`src/rtl/giro_pos_counter.sv`:
```
// Position counter fed by rotation-decoder step pulses, with activity timer and 7-segment hex output.
// Optional macro GIRO_POS_SATURATE_EN: clamp count at the range ends instead of wrapping.
module giro_pos_counter #(
    parameter int WIDTH       = 4,
    parameter int IDLE_CYCLES = 20000
) (
    input  logic             clk,
    input  logic             rst,
    input  logic             ena,
    input  logic             step_cw,
    input  logic             step_ccw,
    output logic [WIDTH-1:0] count,
    output logic             dir,
    output logic             wrap_pulse,
    output logic             err_pulse,
    output logic             active,
    output logic [6:0]       seg
);

    localparam int TW = $clog2(IDLE_CYCLES);
    localparam logic [TW-1:0]    TIMER_LOAD = TW'(IDLE_CYCLES - 1);
    localparam logic [WIDTH-1:0] COUNT_MAX  = '1;

    typedef enum logic {IDLE, ACTIVE} state_t;

    state_t           state_reg, state_next;
    logic [TW-1:0]    timer_reg, timer_next;
    logic [WIDTH-1:0] count_reg, count_next;
    logic             dir_reg, dir_next;
    logic             wrap_reg, wrap_next;
    logic             err_reg, err_next;
    logic [6:0]       seg_reg, seg_next;
    logic             step_ok;

    always_comb begin
        count_next = count_reg;
        dir_next   = dir_reg;
        wrap_next  = 1'b0;
        err_next   = 1'b0;
        state_next = state_reg;
        timer_next = timer_reg;
        step_ok    = 1'b0;

        if (ena) begin
            if (step_cw && step_ccw) begin
                err_next = 1'b1;
            end else if (step_cw) begin
                step_ok  = 1'b1;
                dir_next = 1'b1;
                if (count_reg == COUNT_MAX) begin
                    wrap_next = 1'b1;
`ifdef GIRO_POS_SATURATE_EN
                    count_next = count_reg;
`else
                    count_next = '0;
`endif
                end else begin
                    count_next = count_reg + WIDTH'(1);
                end
            end else if (step_ccw) begin
                step_ok  = 1'b1;
                dir_next = 1'b0;
                if (count_reg == '0) begin
                    wrap_next = 1'b1;
`ifdef GIRO_POS_SATURATE_EN
                    count_next = count_reg;
`else
                    count_next = COUNT_MAX;
`endif
                end else begin
                    count_next = count_reg - WIDTH'(1);
                end
            end

            // Timer only advances on enabled cycles, so ena low stretches the window.
            case (state_reg)
                IDLE: begin
                    if (step_ok) begin
                        state_next = ACTIVE;
                        timer_next = TIMER_LOAD;
                    end
                end
                ACTIVE: begin
                    if (step_ok) begin
                        timer_next = TIMER_LOAD;
                    end else if (timer_reg == '0) begin
                        state_next = IDLE;
                    end else begin
                        timer_next = timer_reg - TW'(1);
                    end
                end
                default: state_next = IDLE;
            endcase
        end
    end

    always_comb begin
        seg_next = 7'b0000000;
        case (count_reg[3:0])
            4'h0: seg_next = 7'b0111111;
            4'h1: seg_next = 7'b0000110;
            4'h2: seg_next = 7'b1011011;
            4'h3: seg_next = 7'b1001111;
            4'h4: seg_next = 7'b1100110;
            4'h5: seg_next = 7'b1101101;
            4'h6: seg_next = 7'b1111101;
            4'h7: seg_next = 7'b0000111;
            4'h8: seg_next = 7'b1111111;
            4'h9: seg_next = 7'b1101111;
            4'hA: seg_next = 7'b1110111;
            4'hB: seg_next = 7'b1111100;
            4'hC: seg_next = 7'b0111001;
            4'hD: seg_next = 7'b1011110;
            4'hE: seg_next = 7'b1111001;
            4'hF: seg_next = 7'b1110001;
            default: seg_next = 7'b0000000;
        endcase
    end

    always_ff @(posedge clk) begin
        if (rst) begin
            state_reg <= IDLE;
            timer_reg <= '0;
            count_reg <= '0;
            dir_reg   <= 1'b0;
            wrap_reg  <= 1'b0;
            err_reg   <= 1'b0;
            seg_reg   <= 7'b0111111;
        end else begin
            state_reg <= state_next;
            timer_reg <= timer_next;
            count_reg <= count_next;
            dir_reg   <= dir_next;
            wrap_reg  <= wrap_next;
            err_reg   <= err_next;
            // seg is a one-stage pipeline of count, so it always tracks the held value.
            seg_reg   <= seg_next;
        end
    end

    assign count      = count_reg;
    assign dir        = dir_reg;
    assign wrap_pulse = wrap_reg;
    assign err_pulse  = err_reg;
    assign active     = (state_reg == ACTIVE);
    assign seg        = seg_reg;

endmodule

```
`config.mk`:
```
export PLATFORM = ihp-sg13g2
export DESIGN_NAME = giro_pos_counter
export DESIGN_NICKNAME = d
export VERILOG_FILES = /design/src/rtl/giro_pos_counter.sv
export SDC_FILE = /design/constraint.sdc
export NUM_CORES = 1
export LEC_CHECK = 0
export ABC_AREA = 0
export BUFFER_PORTS_ARGS = -buffer_cell sg13g2_buf_2
export CORE_ASPECT_RATIO = 0.8
export CORE_MARGIN = 22
export CORE_UTILIZATION = 32
export DETAILED_ROUTE_END_ITERATION = 16
export PLACE_DENSITY_LB_ADDON = 0.12
export REMOVE_ABC_BUFFERS = 1
export SLEW_MARGIN = 40
export SYNTH_ARGS = -nofsm -noshare
export SYNTH_HDL_FRONTEND = slang
export SYNTH_SLANG_ARGS = --single-unit
```
`constraint.sdc`:
```
create_clock -name clk -period 1.6 [get_ports clk]
set_clock_uncertainty 0.1 [all_clocks]
set_input_delay 0.32 -clock clk [delete_from_list [all_inputs] [get_ports clk]]
set_output_delay 0.32 -clock clk [all_outputs]
set_load 0.01 [all_outputs]
```
==> results.txt, run 1 <==
Root buffer cell -> buf_4
H-tree depth -> 3
WL/cell -> 21.1 um
Tap Count -> 0
Synth Area per Inst -> 15.9 sq um
Initial Util -> 32.6%
Pwr Total -> 1.76 mW
Initial antenna violation count -> 0
Final Hold Fails -> 0
Register area share after synthesis -> 47.2%
Post-CTS sizing -> 0
Minimum clock period -> 1.31 ns
CTS tree -> done
Synth Warn # -> 1
DR vias/cell -> 5.52
Fin crit share -> 82.0%
Slew Viols, Final -> 0
Clock Latency Late Sink -> 0.23 ns
Crit path max fanout -> 8
Post-Route WL -> 5.43 mm
Power Density -> 484 nW/um^2
IO Count -> 20
Worst reg2reg setup slack -> 0.29 ns
FF+latch count, synth -> 30
Clk slew on worst S/H paths -> 0.04 ns
Reg2reg end -> timer_reg[12]$_SDFFE_PP0P_
CP startpoint kind -> flop
Core area -> 9560 sq um
DR vias -> 1,424
Die W -> 154 um
Setup violations, final -> 0
Number of port buffers -> 19
Grt ovf -> 0
Top_reg_cell synth -> dfrbpq_1
Leak -> 380 nW
Post CTS Setup Buffer Count -> 0
All-Layer GR Usage -> 4.03%
Clock buffer depth -> 2
Setup_tns -> 0 ns
TritonCTS Sinks -> 30
Vias in the first global route -> 1,530
Final instance area -> 3630 sq um
Ant diodes -> 0
Critical Path AT -> 1.32 ns
Row count -> 23
Post-Synthesis Cells -> 196
Endpoint, Worst Hold -> timer_reg[6]$_SDFFE_PP0P_
RD Place Congestion -> 0.484
Violation count after the first detailed-routing iteration -> 76
Critical Setup Path Class -> flop to flop
Min-delay src -> rst
RSZ-0062 raised after global routing -> no
Share of layout cells above drive strength 1 -> 15.9%
Total CTS buffers -> 9
DRC -> 0
Dpl hpwl -> 4.14 mm
Post-route ant nets -> 0
WHS Path Cells -> 2
FMAX -> 0.762 GHz
Worst-Margin Slew -> 0.238 ns
First-pass GRT wire length -> 8.80 mm
Full die area -> 20,400 sq um
Pins over their fanout limit -> 0
1st-pass router iterations -> 4
Worst r2r src -> timer_reg[0]$_SDFFE_PP0P_
Status -> complete, no violations
Die Y-Extent -> 132 um
Placed instance area -> 3490 sq um
Largest net degree at the start of global routing -> 9
Max VDD drop -> 5.58 mV
Slew margin rel. -> 90.5%
Synth cell types -> 32
Required time of the critical path -> 1.60 ns
Hold Crit Class -> input pin to flop
Layout Nets -> 263
Largest register FFs -> 15
Mapped cell area -> 3110 sq um
Area delta synth->final -> 16.6%
Worst Reg-to-Reg Cells -> 6
CP endpoint kind -> flop
Post-CTS Hold Buffers -> 0
Max-Cap Viols -> 0
-- placed cells by master (no fill, tap or decap), types with 4 or more instances in the layout --
master | Yosys | layout
a22oi_1 | 4 | 4
tiehi | 1 | 30
inv_1 | 9 | 11
nand2_1 | 10 | 10
buf_1 | 10 | 13
nand2b_1 | 5 | 5
a21oi_1 | 16 | 16
buf_2 | 0 | 21
a221oi_1 | 5 | 5
dfrbpq_1 | 30 | 30
nand3_1 | 9 | 9
or2_1 | 8 | 8
buf_4 | 0 | 9
and2_1 | 8 | 8
nor3_1 | 12 | 12
a21oi_2 | 4 | 4
o21ai_1 | 11 | 11
nor2_1 | 20 | 20
xnor2_1 | 4 | 4
-- cell usage after synthesis (2+ instances only) --
master,count,share of area [%]
o21ai_1,11,3.2
nand2b_1,5,1.5
nand2_1,10,2.3
nor4_2,3,2.1
mux2_1,3,1.7
buf_1,10,2.3
or3_1,3,1.2
buf_8,2,1.5
nand3b_1,2,0.82
nand3_1,9,2.6
nor2_1,20,4.7
a221oi_1,5,2.3
or2_1,8,2.3
xnor2_1,4,1.9
nor3_1,12,3.5
nand4_1,3,1.0
nor2b_1,3,0.87
a21oi_2,4,1.9
xor2_1,3,1.4
and2_1,8,2.3
inv_1,9,1.6
a21oi_1,16,4.7
a22oi_1,4,1.4
dfrbpq_1,30,47
a21o_1,2,0.82
-- stage by stage --
stage	cells	utilization (%)	setup WS (ns)	hold WS, ns
2_1_floorplan	213	-	0.330	0.191
3_3_place_gp	247	36.5	0.145	0.204
3_5_place_dp	247	36.5	0.106	0.215
4_1_cts	258	38.0	0.275	0.150
5_1_grt	258	38.0	0.139	0.146
6_report	258	38.0	0.288	0.159
-- metal layers --
layer / track usage (%) / routed length (um) / vias up
Metal1: - / - / 798
Metal2: 9.29 / 2790 / 613
Metal3: 7.05 / 2570 / 13
Metal4: 0 / 73 / 0
Metal5: 0 / 0 / -
-- worst max-delay path, cell delays in order, from the launching register on --
cell and delay (ns):
dfrbpq_1 0.24, nor4_2 0.17, nand4_1 0.19, a21oi_2 0.20
buf_1 0.13, o21ai_1 0.08, a21oi_1 0.07
-- cell families (layout without fill, tap and decap cells) --
kind of cell | Yosys count | count (layout) | synth area share [%]
AOI/OAI and AO/OA | 42 | 42 | 14.3
xor gates and xnor gates | 7 | 7 | 3.26
buffers and inverters | 21 | 54 | 5.42
DFF | 30 | 30 | 47.2
muxes | 3 | 3 | 1.75
other | 1 | 30 | 0.233
and+or+nand+nor | 92 | 92 | 27.9
-- report_power, final --
part	switching [mW]	internal, mW
clock	0.189	0.209
sequential	0.0357	1.07
combinational	0.145	0.113
-- area by class of cell --
type / count / area (sq um)
flip-flops and latches: 30 / 1470
repair buffers: 34 / 285
inverters: 9 / 49.0
tie cells: 30 / 218
multi-input cells: 144 / 1470
clock buffers: 9 / 131
clock inverters: 2 / 10.9
fillers: 629 / 5930
-- worst max-delay path by stage --
| stage | end | startpoint |
|---|---|---|
| after floorplan | timer_reg[11]$_SDFFE_PP0P_ | step_cw |
| after global placement | timer_reg[10]$_SDFFE_PP0P_ | step_cw |
| after detailed placement | timer_reg[10]$_SDFFE_PP0P_ | step_cw |
| after CTS | timer_reg[12]$_SDFFE_PP0P_ | timer_reg[0]$_SDFFE_PP0P_ |
| after global routing | timer_reg[12]$_SDFFE_PP0P_ | timer_reg[0]$_SDFFE_PP0P_ |
| final | timer_reg[12]$_SDFFE_PP0P_ | timer_reg[0]$_SDFFE_PP0P_ |
(Power assumes the default switching activity.)
==> run 2: changes to the inputs <==
- clock period: 1.6 -> 1.1 ns (I/O delays scaled with it)
==> results.txt, run 2 (synthesis gave the netlist of run 1 again) <==
Status -> finished, violations left (was complete, no violations)
Failing checks -> negative setup slack
Commonest cells after routing, fill and taps aside -> buf_1 (47), buf_2 (32), tiehi (30) (was dfrbpq_1 (30), tiehi (30), buf_2 (21))
Pins over their fanout limit -> 0 (unchanged)
FMAX -> 0.835 GHz (was 0.762 GHz)
Worst-Margin Slew -> 0.195 ns (was 0.238 ns)
Full die area -> 20,400 sq um (unchanged)
Initial antenna violation count -> 0 (unchanged)
Number of port buffers -> 19 (unchanged)
Largest register FFs -> 15 (unchanged)
DRC -> 0 (unchanged)
Clock Latency Late Sink -> 0.22 ns (was 0.23 ns)
Max-Cap Viols -> 0 (unchanged)
Setup_tns -> -0.912 ns (was 0 ns)
Required time of the critical path -> 1.10 ns (was 1.60 ns)
Fillers -> 630 (was 629)
Total CTS buffers -> 9 (unchanged)
Power Density -> 647 nW/um^2 (was 484 nW/um^2)
Final Hold Fails -> 0 (unchanged)
Placed instance area -> 3860 sq um (was 3490 sq um)
DR vias -> 1,604 (was 1,424)
Critical Path AT -> 1.19 ns (was 1.32 ns)
Minimum clock period -> 1.20 ns (was 1.31 ns)
CP startpoint kind -> flop (unchanged)
Leading cell type in the layout, fill and taps excluded -> buf_1
Dpl hpwl -> 4.65 mm (was 4.14 mm)
H-tree depth -> 3 (unchanged)
Share of layout cells above drive strength 1 -> 23.8% (was 15.9%)
Violation count after the first detailed-routing iteration -> 26 (was 76)
TritonCTS Sinks -> 30 (unchanged)
WL/cell -> 19.8 um (was 21.1 um)
Register Area -> 1480 sq um (was 1470 sq um)
Layout Nets -> 312 (was 263)
Die W -> 154 um (unchanged)
Initial Util -> 32.6% (unchanged)
Slew Viols, Final -> 0 (unchanged)
Leak -> 349 nW (was 380 nW)
Post-Route WL -> 6.08 mm (was 5.43 mm)
Final setup margin -> -0.0970 ns (was 0.288 ns)
Clk slew on worst S/H paths -> 0.04 ns (about the same)
Post-route ant nets -> 0 (unchanged)
All-Layer GR Usage -> 4.39% (was 4.03%)
1st-pass router iterations -> 4 (unchanged)
Critical Setup Path Class -> flop to flop (unchanged)
Setup violations, final -> 16 (was 0)
Largest net degree at the start of global routing -> 9 (unchanged)
IO Count -> 20 (unchanged)
CP endpoint kind -> flop (unchanged)
Grt ovf -> 0 (unchanged)
CTS tree -> done (unchanged)
Fin crit share -> 109% (was 82.0%)
First-pass GRT wire length -> 9.93 mm (was 8.80 mm)
Multi-input logic area -> 1520 sq um (was 1470 sq um)
Tap Count -> 0 (unchanged)
Core area -> 9560 sq um (unchanged)
Ant diodes -> 0 (unchanged)
Pwr Total -> 2.67 mW (was 1.76 mW)
Root buffer cell -> buf_4 (unchanged)
Die Y-Extent -> 132 um (unchanged)
Post-CTS Hold Buffers -> 0 (unchanged)
Final instance area -> 4120 sq um (was 3630 sq um)
Area delta synth->final -> 32.4% (was 16.6%)
Max VDD drop -> 4.12 mV (was 5.58 mV)
RD Place Congestion -> 0.484 (unchanged)
Row count -> 23 (unchanged)
DR vias/cell -> 5.22 (was 5.52)
Vias in the first global route -> 1,751 (was 1,530)
Hold Crit Class -> input pin to flop (unchanged)
Crit path max fanout -> 4 (was 8)
RSZ-0062 raised after global routing -> yes (was no)
Slew margin rel. -> 92.2% (was 90.5%)
Clock buffer depth -> 2 (unchanged)
run 2: cell count changes in the layout (fill, tap and decap cells not counted), sizes merged:
cell and change:
buf +49
run 2: final timing paths:
check | from | depth (start not counted) | slack, ns | end
max reg2reg | timer_reg[11]$_SDFFE_PP0P_ | 7 | -0.1 | timer_reg[12]$_SDFFE_PP0P_
min | rst | 2 | 0.1 | timer_reg[7]$_SDFFE_PP0P_
min reg2reg | dir$_SDFFE_PP0P_ | 2 | 0.20 | dir$_SDFFE_PP0P_
max | timer_reg[11]$_SDFFE_PP0P_ | 7 | -0.1 | timer_reg[12]$_SDFFE_PP0P_
run 2: through the flow:
| stage | hold slack [ns] | setup WS [ns] | cells | util, % |
|---|---|---|---|---|
| after detailed placement | 0.192 | -0.186 | 294 | 40.4 |
| after global placement | 0.197 | -0.173 | 294 | 40.4 |
| after floorplan | 0.170 | -0.0704 | 213 | - |
| after global routing | 0.0894 | -0.224 | 307 | 43.1 |
| final | 0.0998 | -0.0970 | 307 | 43.1 |
| after CTS | 0.0977 | -0.114 | 307 | 42.9 |
run 2: layout make-up:
cell class | count | area share [%]
multi-input cells | 144 | 36.8
flip-flops and latches | 30 | 36.0
repair buffers | 83 | 17.4
tie cells | 30 | 5.28
clock buffers | 9 | 3.17
inverters | 9 | 1.19
clock inverters | 2 | 0.264
run 2: worst max-delay path, cell delays in order (launching register included):
cell	delay (ns)
dfrbpq_1	0.18
nor4_2	0.20
nand4_1	0.15
buf_1	0.11
a21oi_2	0.08
buf_2	0.11
o21ai_1	0.06
a21oi_1	0.09
run 2: power by group:
part,switching [mW],internal [mW],total [mW]
clock network,0.269,0.304,0.573
registers,0.0370,1.56,1.60
logic,0.256,0.240,0.496
run 2: repair_timing:
action                     in CTS  in global routing
setup endpoints to repair      18                 20
pin swaps                      19                  8
gates resized for setup        19                  9
setup buffers                   2                  0
run 2: per-layer routing:
| metal | track usage, % | part of all wire, % | routed length [um] | vias to the layer above |
|---|---|---|---|---|
| Metal1 | - | - | - | 891 |
| Metal2 | 10.3 | 53 | 3240 | 705 |
| Metal3 | 7.55 | 46 | 2810 | 8 |
| Metal4 | 0 | 0.46 | 28 | 0 |
| Metal5 | 0 | 0 | 0 | - |
==> run 3: changes to the inputs <==
==> constraint.sdc (replaced) <==
create_clock -name clk -period 1.1 [get_ports clk]
set_clock_uncertainty 0.1 [all_clocks]
set_input_delay 0.165 -clock clk [delete_from_list [all_inputs] [get_ports clk]]
set_output_delay 0.165 -clock clk [all_outputs]
set_load 0.01 [all_outputs]
==> results.txt, run 3 (synthesis gave the netlist of run 1 again) <==
DRC -> 0 (unchanged)
Number of port buffers -> 19 (unchanged)
All-Layer GR Usage -> 4.52% (was 4.39%)
CP delay by family, top -> simple AND/OR/NAND/NOR gates (unchanged)
Worst-Margin Slew -> 0.199 ns (was 0.195 ns)
CP bufs+invs -> 2 (unchanged)
Initial Util -> 32.6% (unchanged)
Die Y-Extent -> 132 um (unchanged)
Hold Crit Class -> input pin to flop (unchanged)
Critical Path AT -> 1.19 ns (about the same)
CP max stage cell -> dfrbpq_2 (was nor4_2)
Crit path cell chain -> nor4_2, nand4_1, buf_1, a21oi_2, buf_2, o21ai_1, a21oi_1 (unchanged)
Slew Viols, Final -> 0 (unchanged)
CTS tree -> done (unchanged)
Post-Route WL -> 6.14 mm (was 6.08 mm)
Share of layout cells above drive strength 1 -> 22.3% (was 23.8%)
Initial antenna violation count -> 0 (unchanged)
Final Hold Fails -> 0 (unchanged)
H-tree depth -> 3 (unchanged)
Largest net degree at the start of global routing -> 9 (unchanged)
Max VDD drop -> 3.70 mV (was 4.12 mV)
First-pass GRT wire length -> 9.97 mm (was 9.93 mm)
Final instance area -> 4080 sq um (was 4120 sq um)
Final setup margin -> -0.0933 ns (was -0.0970 ns)
RD Place Congestion -> 0.485 (was 0.484)
FMAX -> 0.838 GHz (was 0.835 GHz)
Failing checks -> negative setup slack (unchanged)
1st-pass router iterations -> 4 (unchanged)
Leak -> 355 nW (was 349 nW)
Slowest cell delay on critical path -> 0.19 ns (was 0.20 ns)
Status -> finished, violations left (unchanged)
Area delta synth->final -> 30.9% (was 32.4%)
Root buffer cell -> buf_4 (unchanged)
Place WS -> -0.146 ns (was -0.186 ns)
Leading cell type in the layout, fill and taps excluded -> buf_1 (unchanged)
Hold Worst Slack -> 0.0247 ns (was 0.0998 ns)
CP startpoint kind -> flop (unchanged)
Full die area -> 20,400 sq um (unchanged)
Fin crit share -> 108% (was 109%)
Required time of the critical path -> 1.10 ns (about the same)
Dpl hpwl -> 4.69 mm (was 4.65 mm)
WL/cell -> 19.9 um (was 19.8 um)
Crit path max fanout -> 4 (unchanged)
Pins over their fanout limit -> 0 (unchanged)
Layout Nets -> 314 (was 312)
DR vias/cell -> 5.20 (was 5.22)
Placed instance area -> 3840 sq um (was 3860 sq um)
TritonCTS Sinks -> 30 (unchanged)
Row count -> 23 (unchanged)
Critical Setup Path Class -> flop to flop (unchanged)
Core area -> 9560 sq um (unchanged)
DR vias -> 1,608 (was 1,604)
Total CTS buffers -> 9 (unchanged)
RSZ-0062 raised after global routing -> yes (unchanged)
Setup violations, final -> 14 (was 16)
Setup_tns -> -0.866 ns (was -0.912 ns)
Tap Count -> 0 (unchanged)
Max-Cap Viols -> 0 (unchanged)
CP endpoint kind -> flop (unchanged)
Ant diodes -> 0 (unchanged)
Clock buffer depth -> 2 (unchanged)
Vias in the first global route -> 1,708 (was 1,751)
Die W -> 154 um (unchanged)
Clk slew on worst S/H paths -> 0.04 ns (about the same)
Commonest cells after routing, fill and taps aside -> buf_1 (52), buf_2 (33), tiehi (30) (was buf_1 (47), buf_2 (32), tiehi (30))
Post-route ant nets -> 0 (unchanged)
Post-CTS Hold Buffers -> 0 (unchanged)
Clock Latency Late Sink -> 0.23 ns (was 0.22 ns)
IO Count -> 20 (unchanged)
Grt ovf -> 0 (unchanged)
Largest register FFs -> 15 (unchanged)
Violation count after the first detailed-routing iteration -> 65 (was 26)
Minimum clock period -> 1.19 ns (was 1.20 ns)
Slew margin rel. -> 92.1% (was 92.2%)
Power Density -> 655 nW/um^2 (was 647 nW/um^2)
[run 3: area by class of cell]
| cell class | count | area, sq um |
|---|---|---|
| clock buffers | 9 | 131 |
| inverters | 9 | 49.0 |
| flip-flops and latches | 30 | 1480 |
| tie cells | 30 | 218 |
| repair buffers | 85 | 677 |
| clock inverters | 2 | 10.9 |
| fillers | 618 | 5480 |
| multi-input cells | 144 | 1510 |
[run 3: per-stage QoR]
stage	util [%]	power (mW)	std cells
floorplan	-	1.86	213
global placement	40.2	2.07	294
detailed placement	40.2	2.07	294
CTS	42.2	2.68	308
global route	42.6	2.80	309
finish	42.6	2.67	309
[run 3: power breakdown]
part	internal, mW	switching [mW]
registers	1.56	0.0350
logic	0.229	0.260
clock network	0.304	0.284
[run 3: per-layer routing]
| layer | routed length [um] | vias up | GRT usage [%] |
|---|---|---|---|
| Metal5 | 0 | - | 0 |
| Metal4 | 114 | 0 | 0 |
| Metal3 | 2820 | 22 | 7.84 |
| Metal2 | 3200 | 688 | 10.5 |
| Metal1 | - | 898 | - |
[run 3: worst register-to-register path: stages, from the launching register on]
cell      delay, ns
dfrbpq_2       0.19
nor4_2         0.16
nand4_1        0.17
buf_1          0.11
a21oi_2        0.07
buf_2          0.12
o21ai_1        0.07
a21oi_1        0.07
[run 3: worst paths after layout]
kind                         startpoint                    endpoint  slack, ns  depth (start not counted)
max          timer_reg[14]$_SDFFE_PP0P_  timer_reg[12]$_SDFFE_PP0P_      -0.09                          7
min                                 rst   timer_reg[7]$_SDFFE_PP0P_       0.02                          2
max reg2reg  timer_reg[14]$_SDFFE_PP0P_  timer_reg[12]$_SDFFE_PP0P_      -0.09                          7
min reg2reg            dir$_SDFFE_PP0P_            dir$_SDFFE_PP0P_       0.21                          2
[run 3: timing repair]
item / CTS / global route
setup buffers: 4 / 1
gates resized for setup: 9 / 12
pin swaps: 16 / 9
endpoints found under the setup margin: 15 / 18
endpoints found under the hold margin: 0 / 0
